==> config.mk <==
export PLATFORM = asap7
export DESIGN_NAME = fetch_unit_flat
export DESIGN_NICKNAME = d
export VERILOG_FILES = /design/src/rtl/fetch_unit_if.sv /design/src/rtl/fetch_unit.sv /design/src/flat_wrapper.sv
export SDC_FILE = /design/constraint.sdc
export NUM_CORES = 1
export LEC_CHECK = 0
export BUFFER_PORTS_ARGS = -buffer_cell BUFx2_ASAP7_75t_R
export CORE_ASPECT_RATIO = 0.5
export CORE_MARGIN = 2.5
export CORE_UTILIZATION = 36
export CORNER = BC
export CTS_CLUSTER_DIAMETER = 50
export DETAILED_ROUTE_END_ITERATION = 7
export PLACE_DENSITY_LB_ADDON = 0.3
export SLEW_MARGIN = 15
export SYNTH_ARGS = -nofsm -noshare
export SYNTH_HDL_FRONTEND = slang
export SYNTH_SLANG_ARGS = --single-unit
==> constraint.sdc <==
# times in ps, capacitances in fF
create_clock -name clk -period 240 [get_ports clk]
set_input_delay 12 -clock clk [delete_from_list [all_inputs] [get_ports clk]]
set_output_delay 12 -clock clk [all_outputs]
set_load 3 [all_outputs]
==> src/rtl/fetch_unit_if.sv <==
// Bus bundle between the fetch stage, instruction memory and decode/control.
// align_fault exists only when FETCH_ALIGN_CHECK_EN is defined.
interface fetch_unit_if;
    logic        imem_req;
    logic [31:0] imem_addr;
    logic        imem_ready;
    logic [31:0] imem_rdata;
    logic        stall;
    logic        redirect_valid;
    logic [31:0] redirect_pc;
    logic [31:0] instr;
    logic [31:0] instr_pc;
    logic        instr_valid;
`ifdef FETCH_ALIGN_CHECK_EN
    logic        align_fault;
`endif

    modport master (
        output imem_req, imem_addr, instr, instr_pc, instr_valid,
`ifdef FETCH_ALIGN_CHECK_EN
        output align_fault,
`endif
        input  imem_ready, imem_rdata, stall, redirect_valid, redirect_pc
    );

    modport slave (
        input  imem_req, imem_addr, instr, instr_pc, instr_valid,
`ifdef FETCH_ALIGN_CHECK_EN
        input  align_fault,
`endif
        output imem_ready, imem_rdata, stall, redirect_valid, redirect_pc
    );
endinterface

==> src/rtl/fetch_unit.sv <==
// Instruction fetch stage: PC, imem req/ready handshake, registered instr to decode.
// Optional FETCH_ALIGN_CHECK_EN traps misaligned redirects into a sticky FAULT state.
module fetch_unit #(
    parameter logic [31:0] RESET_PC  = 32'h0040_0000,
    parameter logic [31:0] NOP_INSTR = 32'h0000_0000
) (
    input  logic          clk,
    input  logic          reset,
    fetch_unit_if.master  bus
);
    localparam logic [1:0] IDLE  = 2'd0;
    localparam logic [1:0] REQ   = 2'd1;
`ifdef FETCH_ALIGN_CHECK_EN
    localparam logic [1:0] FAULT = 2'd2;
`endif

    logic [1:0]  state;
    logic [31:0] pc;
    logic [31:0] instr;
    logic [31:0] instr_pc;
    logic        instr_valid;
    logic        transfer;
    logic        misaligned;
`ifdef FETCH_ALIGN_CHECK_EN
    logic        align_fault;
`endif

    // A held instruction under stall blocks new requests; reset masks the request.
    always_comb begin
        bus.imem_req = !reset && (state == REQ) && (!instr_valid || !bus.stall);
    end

    assign transfer        = bus.imem_req && bus.imem_ready;
    assign bus.imem_addr   = pc;
    assign bus.instr       = instr;
    assign bus.instr_pc    = instr_pc;
    assign bus.instr_valid = instr_valid;

`ifdef FETCH_ALIGN_CHECK_EN
    assign misaligned      = bus.redirect_pc[1:0] != 2'b00;
    assign bus.align_fault = align_fault;
`else
    assign misaligned      = 1'b0;
`endif

    always_ff @(posedge clk) begin
        if (reset) begin
            state       <= IDLE;
            pc          <= RESET_PC;
            instr       <= NOP_INSTR;
            instr_pc    <= 32'h0;
            instr_valid <= 1'b0;
`ifdef FETCH_ALIGN_CHECK_EN
            align_fault <= 1'b0;
`endif
        end else begin
            if (state == IDLE) begin
                state <= REQ;
            end
            if (bus.redirect_valid) begin
                // Redirect flushes regardless of stall; any same-cycle transfer is dropped.
                instr       <= NOP_INSTR;
                instr_valid <= 1'b0;
`ifdef FETCH_ALIGN_CHECK_EN
                if (misaligned) begin
                    align_fault <= 1'b1;
                    state       <= FAULT;
                end else begin
                    pc <= bus.redirect_pc;
                end
`else
                pc <= bus.redirect_pc & ~32'h3 | {31'h0, misaligned};
`endif
            end else if (transfer) begin
                instr       <= bus.imem_rdata;
                instr_pc    <= pc;
                instr_valid <= 1'b1;
                pc          <= pc + 32'd4;
            end else if (instr_valid && !bus.stall) begin
                instr       <= NOP_INSTR;
                instr_valid <= 1'b0;
            end
        end
    end
endmodule

==> src/flat_wrapper.sv <==
// flat-port wrapper written by rule: the top's interface ports become plain ports
module fetch_unit_flat 
#(
    parameter logic [31:0] RESET_PC  = 32'h0040_0000,
    parameter logic [31:0] NOP_INSTR = 32'h0000_0000
)
  (clk, reset, bus_imem_req, bus_imem_addr, bus_instr, bus_instr_pc, bus_instr_valid, bus_imem_ready, bus_imem_rdata, bus_stall, bus_redirect_valid, bus_redirect_pc);
  fetch_unit_if bus_i ();
  input  logic clk;
  input  logic reset;
  output wire logic [$bits(bus_i.imem_req)-1:0] bus_imem_req;
  output wire logic [$bits(bus_i.imem_addr)-1:0] bus_imem_addr;
  output wire logic [$bits(bus_i.instr)-1:0] bus_instr;
  output wire logic [$bits(bus_i.instr_pc)-1:0] bus_instr_pc;
  output wire logic [$bits(bus_i.instr_valid)-1:0] bus_instr_valid;
  input wire logic [$bits(bus_i.imem_ready)-1:0] bus_imem_ready;
  input wire logic [$bits(bus_i.imem_rdata)-1:0] bus_imem_rdata;
  input wire logic [$bits(bus_i.stall)-1:0] bus_stall;
  input wire logic [$bits(bus_i.redirect_valid)-1:0] bus_redirect_valid;
  input wire logic [$bits(bus_i.redirect_pc)-1:0] bus_redirect_pc;
  assign bus_imem_req = bus_i.imem_req;
  assign bus_imem_addr = bus_i.imem_addr;
  assign bus_instr = bus_i.instr;
  assign bus_instr_pc = bus_i.instr_pc;
  assign bus_instr_valid = bus_i.instr_valid;
  assign bus_i.imem_ready = bus_imem_ready;
  assign bus_i.imem_rdata = bus_imem_rdata;
  assign bus_i.stall = bus_stall;
  assign bus_i.redirect_valid = bus_redirect_valid;
  assign bus_i.redirect_pc = bus_redirect_pc;
  fetch_unit #(.RESET_PC(RESET_PC), .NOP_INSTR(NOP_INSTR)) u_core (.clk(clk), .reset(reset), .bus(bus_i));
endmodule
==> results of run 1 <==
==> per-stage QoR <==
step                hold slack, ps  setup WS [ps]  total power (uW)  instances
finish                       2.823          9.219              1308        892
global route                0.6367         0.1426              1343        892
CTS                          1.387          10.20              1313        892
detailed placement           27.31          27.84             862.7        749
global placement             27.13          29.39             861.7        749
floorplan                    14.62          26.45             795.4        542
==> registers in the layout (all words and copies together), names as in the netlist <==
signal / flops
u_core.bus.instr: 32
u_core.state: 1
u_core.bus.instr_valid: 1
u_core.bus.instr_pc: 30
u_core.bus.imem_addr: 30
==> power by group through the flow <==
| stage | clock (uW) | sequential [uW] | combinational, uW |
|---|---|---|---|
| floorplan | 0 | 650 | 145 |
| global placement | 0 | 650 | 212 |
| detailed placement | 0 | 650 | 213 |
| CTS | 427 | 627 | 260 |
| global route | 444 | 628 | 271 |
| finish | 422 | 627 | 259 |
==> worst max path at each step <==
stage,from,to,slack [ps],depth (start not counted)
floorplan,u_core.bus.imem_addr[9],u_core.bus.imem_addr[30],26,6
global placement,u_core.bus.imem_addr[11],u_core.bus.imem_addr[26],29,5
detailed placement,u_core.bus.imem_addr[5],u_core.bus.imem_addr[26],28,5
CTS,u_core.bus.instr_valid,bus_imem_req,10,5
global route,u_core.bus.instr_valid,bus_imem_req,0.1,5
finish,u_core.bus.instr_valid,bus_imem_req,9,5
==> cell families after synthesis <==
family / synth area share
AND/OR/NAND/NOR: 0.1968
buffers and inverters: 0.1200
AO/OA/AOI/OAI: 0.2360
flip-flops: 0.4071
other: 0.0006496
XOR/XNOR: 0.03941
==> worst reg2reg max path, delay by kind of cell, from the launching register on <==
kind | cells | stage delay [ps]
flip-flops | 1 | 46
XOR/XNOR | 1 | 22
AO/OA/AOI/OAI | 1 | 15
buffers and inverters | 1 | 14
AND/OR/NAND/NOR | 3 | 124
==> layout make-up <==
cell class	count	area (um^2)	area share
Inverter	101	4.418	0.04852
Tap cell	70	2.041	0.02242
Sequential cell	94	27.41	0.3010
Tie cell	4	0.1750	0.001922
Timing Repair Buffer	311	23.12	0.2540
Clock buffer	14	2.012	0.02210
Clock inverter	1	0.07290	0.0008006
Multi-Input combinational cell	297	31.80	0.3492
==> routing by layer <==
layer | wire (um) | track usage
M2 | 707 | 0.1388
M4 | 258 | 0.03086
M3 | 923 | 0.1307
M6 | 0 | 0
M5 | 160 | 0.02977
M7 | 0 | 0
==> placed cells by master (no fill, tap or decap), types with 4 or more instances in the layout <==
cell type  count
OR4x1         28
XNOR2x1        6
OA211x2       35
OA21x2        10
AO21x1        37
OR2x2         11
TIELOx1        4
NOR2x1        11
INVx1        101
AND3x1         7
OR5x1          5
DFFHQNx1      94
AO32x1        38
BUFx2        289
BUFx4          9
AO22x1         5
NAND2x1        7
BUFx3         21
XNOR2x2       10
AND2x2        40
OR3x1         24
==> timing repair <==
| action | CTS | global route |
|---|---|---|
| hold buffers | 128 | 0 |
| hold endpoints to repair | 63 | 0 |
| setup endpoints to repair | 0 | 0 |
==> results.yml, run 1 <==
floorplanning:
  die_area_um2: 357.1
  rows: 35
  die_w_um: 24.34
  start_util: 0.3696
  ioPinCount: 167
  die_h_um: 14.67
  core-area_um2: 182.2
pwr:
  internal_power_uw: 965.8
  pwr-share-seq: 0.479
  sw_frac_of_total: 0.2615
  p_comb_frac: 0.198
  vdd_drop_max_mv: 6.045
  p_sw_uw: 341.9
  clkPwrFrac: 0.323
  p_leak_uw: 0.05831
  cellPowerDensity_mw_per_mm2: 14360
sta:
  slew_violations: 0
  setup_viol: 0
  setup-tns-final_ps: 0
  slew_headroom: 0.7164
  hold_viol_final: 0
  period_minus_slack_ps: 230.8
  tightest_slew_ps: 90.75
  rsz0062_at_grt: "false"
  fin_crit_sh: 0.9616
  finClkSkew_ps: 4.382
  fmaxAchievable_mhz: 4333
cells_and_area:
  fillers: 965
  syn2layout_area_growth_pct: 35.23
  final_area_um2: 91.05
  drive_gt1_frac: 0.5353
  fin_util: 0.4998
  nets: 887
  antenna_cells: 0
worst_setup_path:
  crit_fanout: 21
  reg2reg_depth: 6
  critPathCaptureType: "output pin"
  cp.required_ps: 228
  critPathLaunchType: "register"
  critPathMaxStageDelay_ps: 41
  criticalPathCategory: "reg2out"
  crit_chain: "INVx1 -> AO21x1 -> INVx1 -> BUFx6f -> BUFx2"
  cp_slowest_cell: "DFFHQNx1"
  worstPathArrival_ps: 219
  critPathTopFamily: "buffers and inverters"
  crit_path_frequent_cell: "INVx1"
  r2r_start: "u_core.bus.imem_addr[5]"
  cp_num_buf_inv: 4
  rrSetupSlack_ps: 12
  r2r-end: "u_core.bus.imem_addr[26]"
routing:
  drt-total-wl_mm: 2.050
  dr.pass1.iters: 4
  drc: 0
  post_drt_wl_per_cell_um: 2.298
  detail-route-antenna-nets: 0
  routed-via-count: 6209
  vias_per_cell: 6.961
  drtIter0Drc: 159
synthesis:
  yosysUniqueCellTypes: 36
  synth_ff_type: "DFFHQNx1"
  synthCells: 539
  syn_area_um2: 67.33
  syn_area_per_cell_um2: 0.1249
  synth-seq-cells: 94
  ys_seq_area_frac: 0.4071
  synth.area.top_cells: "DFFHQNx1, AO32x1, INVx1"
  yosysTopAreaCell: "DFFHQNx1"
  synthTopCellsByCount: "INVx1, DFFHQNx1, BUFx2"
  synth_top_area_frac: 0.4071
  synth_async_sr_flop_share: 0
  yosys_warnings: 1
  yosysMostFrequentCell: "INVx1"
hold_path:
  worstHoldPathCells: 4
  hold_class: "in2reg"
  hp-start: "bus_redirect_pc[8]"
  min_to: "u_core.bus.imem_addr[8]"
grt:
  grt_pass1_vias: 5733
  grt_usage: 0.06743
  grt_pass1_wl_mm: 3.079
  overflow: 0
  grt_max_degree: 42
placed_design:
  finalWeightedCongestion: 0.5511
  hpwl_mm: 1.497
  io_buffers: 160
  place_area_um2: 79.64
clocking:
  clock-root-buffer: "BUFx4"
  cts_made_buffers: 9
  path_clk_slew_ps: 21
  postCtsResizedCells: 0
  clk_latency_ps: 50
  cts.path.max_buffers: 2
  htree_levels: 3
  numClockSinks: 94
  cts_tree: "built"
  cts_setup_buffers: 0
flow_run:
  drv_cap: 0
run_status:
  status: "completed"
Note: power is estimated with default switching activity, not from simulation.
==> run 2: changes to the inputs <==
CORE_ASPECT_RATIO = 1.5   (was 0.5)
clock period = 238 ps   (was 240 ps; I/O delays follow)
==> results.yml, run 2 (synthesized netlist as in run 1, its figures left out) <==
run_status:
  status: "completed"
flow_run:
  drv_cap: 0
pwr:
  cellPowerDensity_mw_per_mm2: 13800
  p_leak_uw: 0.05780
  vdd_drop_max_mv: 6.702
sta:
  fmaxAchievable_mhz: 4449
  whs_ps: 2.622
  rsz0062_at_grt: "false"
  hold_viol_final: 0
  setup_viol: 0
  fin_crit_sh: 0.9444
  period_minus_slack_ps: 224.8
  slew_violations: 0
  finClkSkew_ps: 3.708
  setup-tns-final_ps: 0
  tightest_slew_ps: 79.34
  slew_headroom: 0.7521
hold_path:
  hold_class: "in2reg"
  worstHoldPathCells: 4
  hp-start: "bus_imem_rdata[24]"
  min_to: "u_core.bus.instr[24]"
worst_setup_path:
  r2r-end: "u_core.bus.imem_addr[26]"
  cp_slowest_cell: "OR3x1"
  critPathLaunchType: "register"
  worstPathArrival_ps: 267
  reg2reg_depth: 6
  cp.required_ps: 280
  rrSetupSlack_ps: 13
  crit_fanout: 11
  crit_chain: "OR3x1 -> OR3x1 -> OR5x1 -> XNOR2x2 -> AO22x1 -> BUFx2"
  critPathCaptureType: "register"
  critPathMaxStageDelay_ps: 46
  crit_path_frequent_cell: "OR3x1"
  r2r_start: "u_core.bus.imem_addr[11]"
  criticalPathCategory: "reg2reg"
clocking:
  clock-root-buffer: "BUFx4"
  cts.path.max_buffers: 2
  path_clk_slew_ps: 21
  cts_tree: "built"
  cts_setup_buffers: 0
  htree_levels: 3
  clk_latency_ps: 49
  numClockSinks: 94
  cts_made_buffers: 9
grt:
  grt_pass1_vias: 5781
  overflow: 0
  grt_usage: 0.07032
  use_m2: 0.1354
  use_m3: 0.1490
  grt_max_degree: 34
  grt_use_m4: 0.03600
  grt-busiest-layer: "M3"
  grt_pass1_wl_mm: 3.178
routing:
  drtIter0Drc: 135
  drt-total-wl_mm: 2.088
  dr.pass1.iters: 3
  routed-via-count: 6128
  drc: 0
  detail-route-antenna-nets: 0
  post_drt_wl_per_cell_um: 2.214
  vias_per_cell: 6.498
placed_design:
  io_buffers: 160
  placed_cells: 799
  hpwl_mm: 1.556
  finalWeightedCongestion: 0.5299
cells_and_area:
  final_common_cell: "BUFx2"
  largest_register: "u_core.bus.instr"
  antenna_cells: 0
  regArea_um2: 27.41
  final_cells: 943
  drive_gt1_frac: 0.5347
  nets: 886
  fillers: 926
  multi_input_area_um2: 31.80
  syn2layout_area_growth_pct: 36.92
  largest_register_ffs: 32
  layout.cells.most_common_list: "BUFx2, INVx1, DFFHQNx1, AND2x2, AO32x1"
floorplanning:
  die_h_um: 21.75
  core-area_um2: 183.2
  ioPinCount: 167
  start_util: 0.3675
  die_w_um: 16.17
  rows: 61
  die_area_um2: 351.6
-- run 2: critical path: cells and delay by family (launching register included) --
family                 cells  cell delay (ps)
flip-flops                 1               46
XOR/XNOR                   1               21
AND/OR/NAND/NOR            3              120
AO/OA/AOI/OAI              1               15
buffers and inverters      1               13
-- run 2: through the flow --
stage	area [um^2]	util	power (uW)	worst slack (ps)
floorplan	67.46	-	802.1	24.45
global placement	80.98	0.4420	868.3	26.11
detailed placement	80.98	0.4420	869.9	26.36
CTS	92.04	0.5024	1280	16.30
global route	92.19	0.5032	1309	9.066
finish	92.19	0.5032	1273	13.23
-- run 2: final cells by class --
| class | count | share of cell area |
|---|---|---|
| flip-flops and latches | 94 | 0.2973 |
| well taps | 122 | 0.03859 |
| tie cells | 4 | 0.001898 |
| clock buffers | 13 | 0.01803 |
| clock inverters | 2 | 0.001582 |
| multi-input cells | 297 | 0.3449 |
| inverters | 101 | 0.04792 |
| repair buffers | 310 | 0.2497 |
-- run 2: per-layer routing --
| metal | wire length (um) | up-vias |
|---|---|---|
| M1 | - | 2402 |
| M2 | 725 | 3214 |
| M3 | 1023 | 428 |
| M4 | 254 | 84 |
| M5 | 84 | 0 |
| M6 | 0 | 0 |
| M7 | 0 | - |
-- run 2: power by group --
| part | internal [uW] | switching, uW |
|---|---|---|
| clock | 176 | 203 |
| combinational | 135 | 125 |
| sequential | 618 | 14.3 |
-- run 2: worst max path at each step --
stage / from / to / slack [ps] / cells past startpoint
floorplan: u_core.bus.imem_addr[9] / u_core.bus.imem_addr[30] / 24 / 6
global placement: u_core.bus.imem_addr[11] / u_core.bus.imem_addr[26] / 26 / 5
detailed placement: u_core.bus.imem_addr[5] / u_core.bus.imem_addr[26] / 26 / 5
CTS: u_core.bus.imem_addr[11] / u_core.bus.imem_addr[26] / 16 / 6
global route: u_core.bus.imem_addr[13] / u_core.bus.imem_addr[26] / 9 / 6
finish: u_core.bus.imem_addr[11] / u_core.bus.imem_addr[26] / 13 / 6
-- run 2: repair_timing --
item	4_1_cts	5_1_grt
hold buffers	127	2
resized for setup	0	0
hold endpoints to repair	63	2
==> run 3: changes to the inputs <==
HOLD_SLACK_MARGIN = 10.0   (was default)
==> results.yml, run 3 (synthesized netlist as in run 1, its figures left out) <==
sta:
  slew_headroom: 0.7448
  hold_viol_final: 0
  fin_crit_sh: 0.9458
  slew_violations: 0
  setup_viol: 0
  period_minus_slack_ps: 225.1
  finClkSkew_ps: 3.716
  tightest_slew_ps: 81.67
  rsz0062_at_grt: "false"
  fmaxAchievable_mhz: 4442
  setup-tns-final_ps: 0
routing:
  routed-via-count: 6278
  drt-total-wl_mm: 2.160
  drtIter0Drc: 136
  dr.pass1.iters: 4
  detail-route-antenna-nets: 0
  drc: 0
  post_drt_wl_per_cell_um: 2.204
  vias_per_cell: 6.406
worst_setup_path:
  critPathCaptureType: "register"
  timing.critical_path.from: "u_core.bus.imem_addr[11]"
  crit_fanout: 11
  rrSetupSlack_ps: 13
  r2r_start: "u_core.bus.imem_addr[11]"
  critPathLaunchType: "register"
  critPathMaxStageDelay_ps: 46
  cp_slowest_cell: "DFFHQNx1"
  criticalPathCategory: "reg2reg"
  worstPathArrival_ps: 267
  crit_chain: "OR3x1 -> OR3x1 -> OR5x1 -> XNOR2x2 -> AO22x1 -> BUFx2"
  cp.required_ps: 280
  crit_path_frequent_cell: "OR3x1"
clocking:
  cts.path.max_buffers: 2
  path_clk_slew_ps: 22
  clk_latency_ps: 50
  cts_tree: "built"
  numClockSinks: 94
  cts_made_buffers: 9
  postCtsResizedCells: 0
  clock-root-buffer: "BUFx4"
  htree_levels: 3
placed_design:
  finalWeightedCongestion: 0.5299
  io_buffers: 160
  hpwl_mm: 1.556
  placed_cells: 799
  place_area_um2: 80.98
hold_path:
  hold_class: "in2reg"
  hp-start: "bus_redirect_pc[7]"
cells_and_area:
  largest_register: "u_core.bus.instr"
  final_common_cell: "BUFx2"
  final_cells: 980
  final_area_um2: 94.89
  antenna_cells: 0
  fillers: 942
  layout.cells.most_common_list: "BUFx2, INVx1, DFFHQNx1, AND2x2, AO32x1"
  largest_register_ffs: 32
  nets: 923
  drive_gt1_frac: 0.5548
  syn2layout_area_growth_pct: 40.93
pwr:
  p_leak_uw: 0.05949
  cellPowerDensity_mw_per_mm2: 13590
  vdd_drop_max_mv: 6.761
floorplanning:
  core-area_um2: 183.2
  start_util: 0.3675
  rows: 61
  die_area_um2: 351.6
  ioPinCount: 167
  die_h_um: 21.75
  die_w_um: 16.17
grt:
  grt_usage: 0.07124
  overflow: 0
  grt_pass1_wl_mm: 3.227
  grt_max_degree: 34
  grt_pass1_vias: 5882
run_status:
  status: "completed"
flow_run:
  drv_cap: 0
## run 3: area by class of cell
cell class                      instances  area, um^2  area share
Clock inverter                          2      0.1458    0.001537
Clock buffer                           13       1.662     0.01752
Sequential cell                        94       27.41      0.2889
Timing Repair Buffer                  347       25.72      0.2711
Tap cell                              122       3.558     0.03749
Inverter                              101       4.418     0.04656
Multi-Input combinational cell        297       31.80      0.3351
Tie cell                                4      0.1750    0.001844
## run 3: timing repair
item | CTS | global route
endpoints found under the hold margin | 63 | 11
hold buffers | 155 | 11
setup buffers | 0 | 0
## run 3: final timing paths
check,to,cells past startpoint
max,u_core.bus.imem_addr[26],6
min,u_core.bus.imem_addr[7],5
max reg2reg,u_core.bus.imem_addr[26],6
min reg2reg,u_core.bus.instr[1],3
## run 3: per-layer routing
metal	vias to the layer above	track usage	wire length, um
M1	2475	-	-
M2	3282	0.1381	733
M3	435	0.1500	1069
M4	86	0.03644	267
M5	0	0.02171	89
M6	0	0	0
M7	-	0	0
## run 3: stage by stage
| stage | setup slack, ps | hold slack [ps] | utilization | power (uW) |
|---|---|---|---|---|
| after detailed placement | 26.36 | 27.05 | 0.4420 | 869.9 |
| after CTS | 16.30 | 10.17 | 0.5135 | 1290 |
| after floorplan | 24.45 | 14.52 | - | 802.1 |
| after global routing | 8.859 | 10.00 | 0.5179 | 1325 |
| after global placement | 26.11 | 26.68 | 0.4420 | 868.3 |
| final | 12.89 | 12.00 | 0.5179 | 1289 |
## run 3: worst max-delay path, delay by kind of cell, from the launching register on
| kind | cells | cell delay (ps) |
|---|---|---|
| compound gates | 1 | 15 |
| xor+xnor | 1 | 21 |
| buf+inv | 1 | 13 |
| flops | 1 | 46 |
| simple gates | 3 | 120 |
## run 3: where the power goes
part	switching, uW	internal, uW	total [uW]
Combinational	130	146	276
Sequential	14.3	618	632
Clock	205	176	381
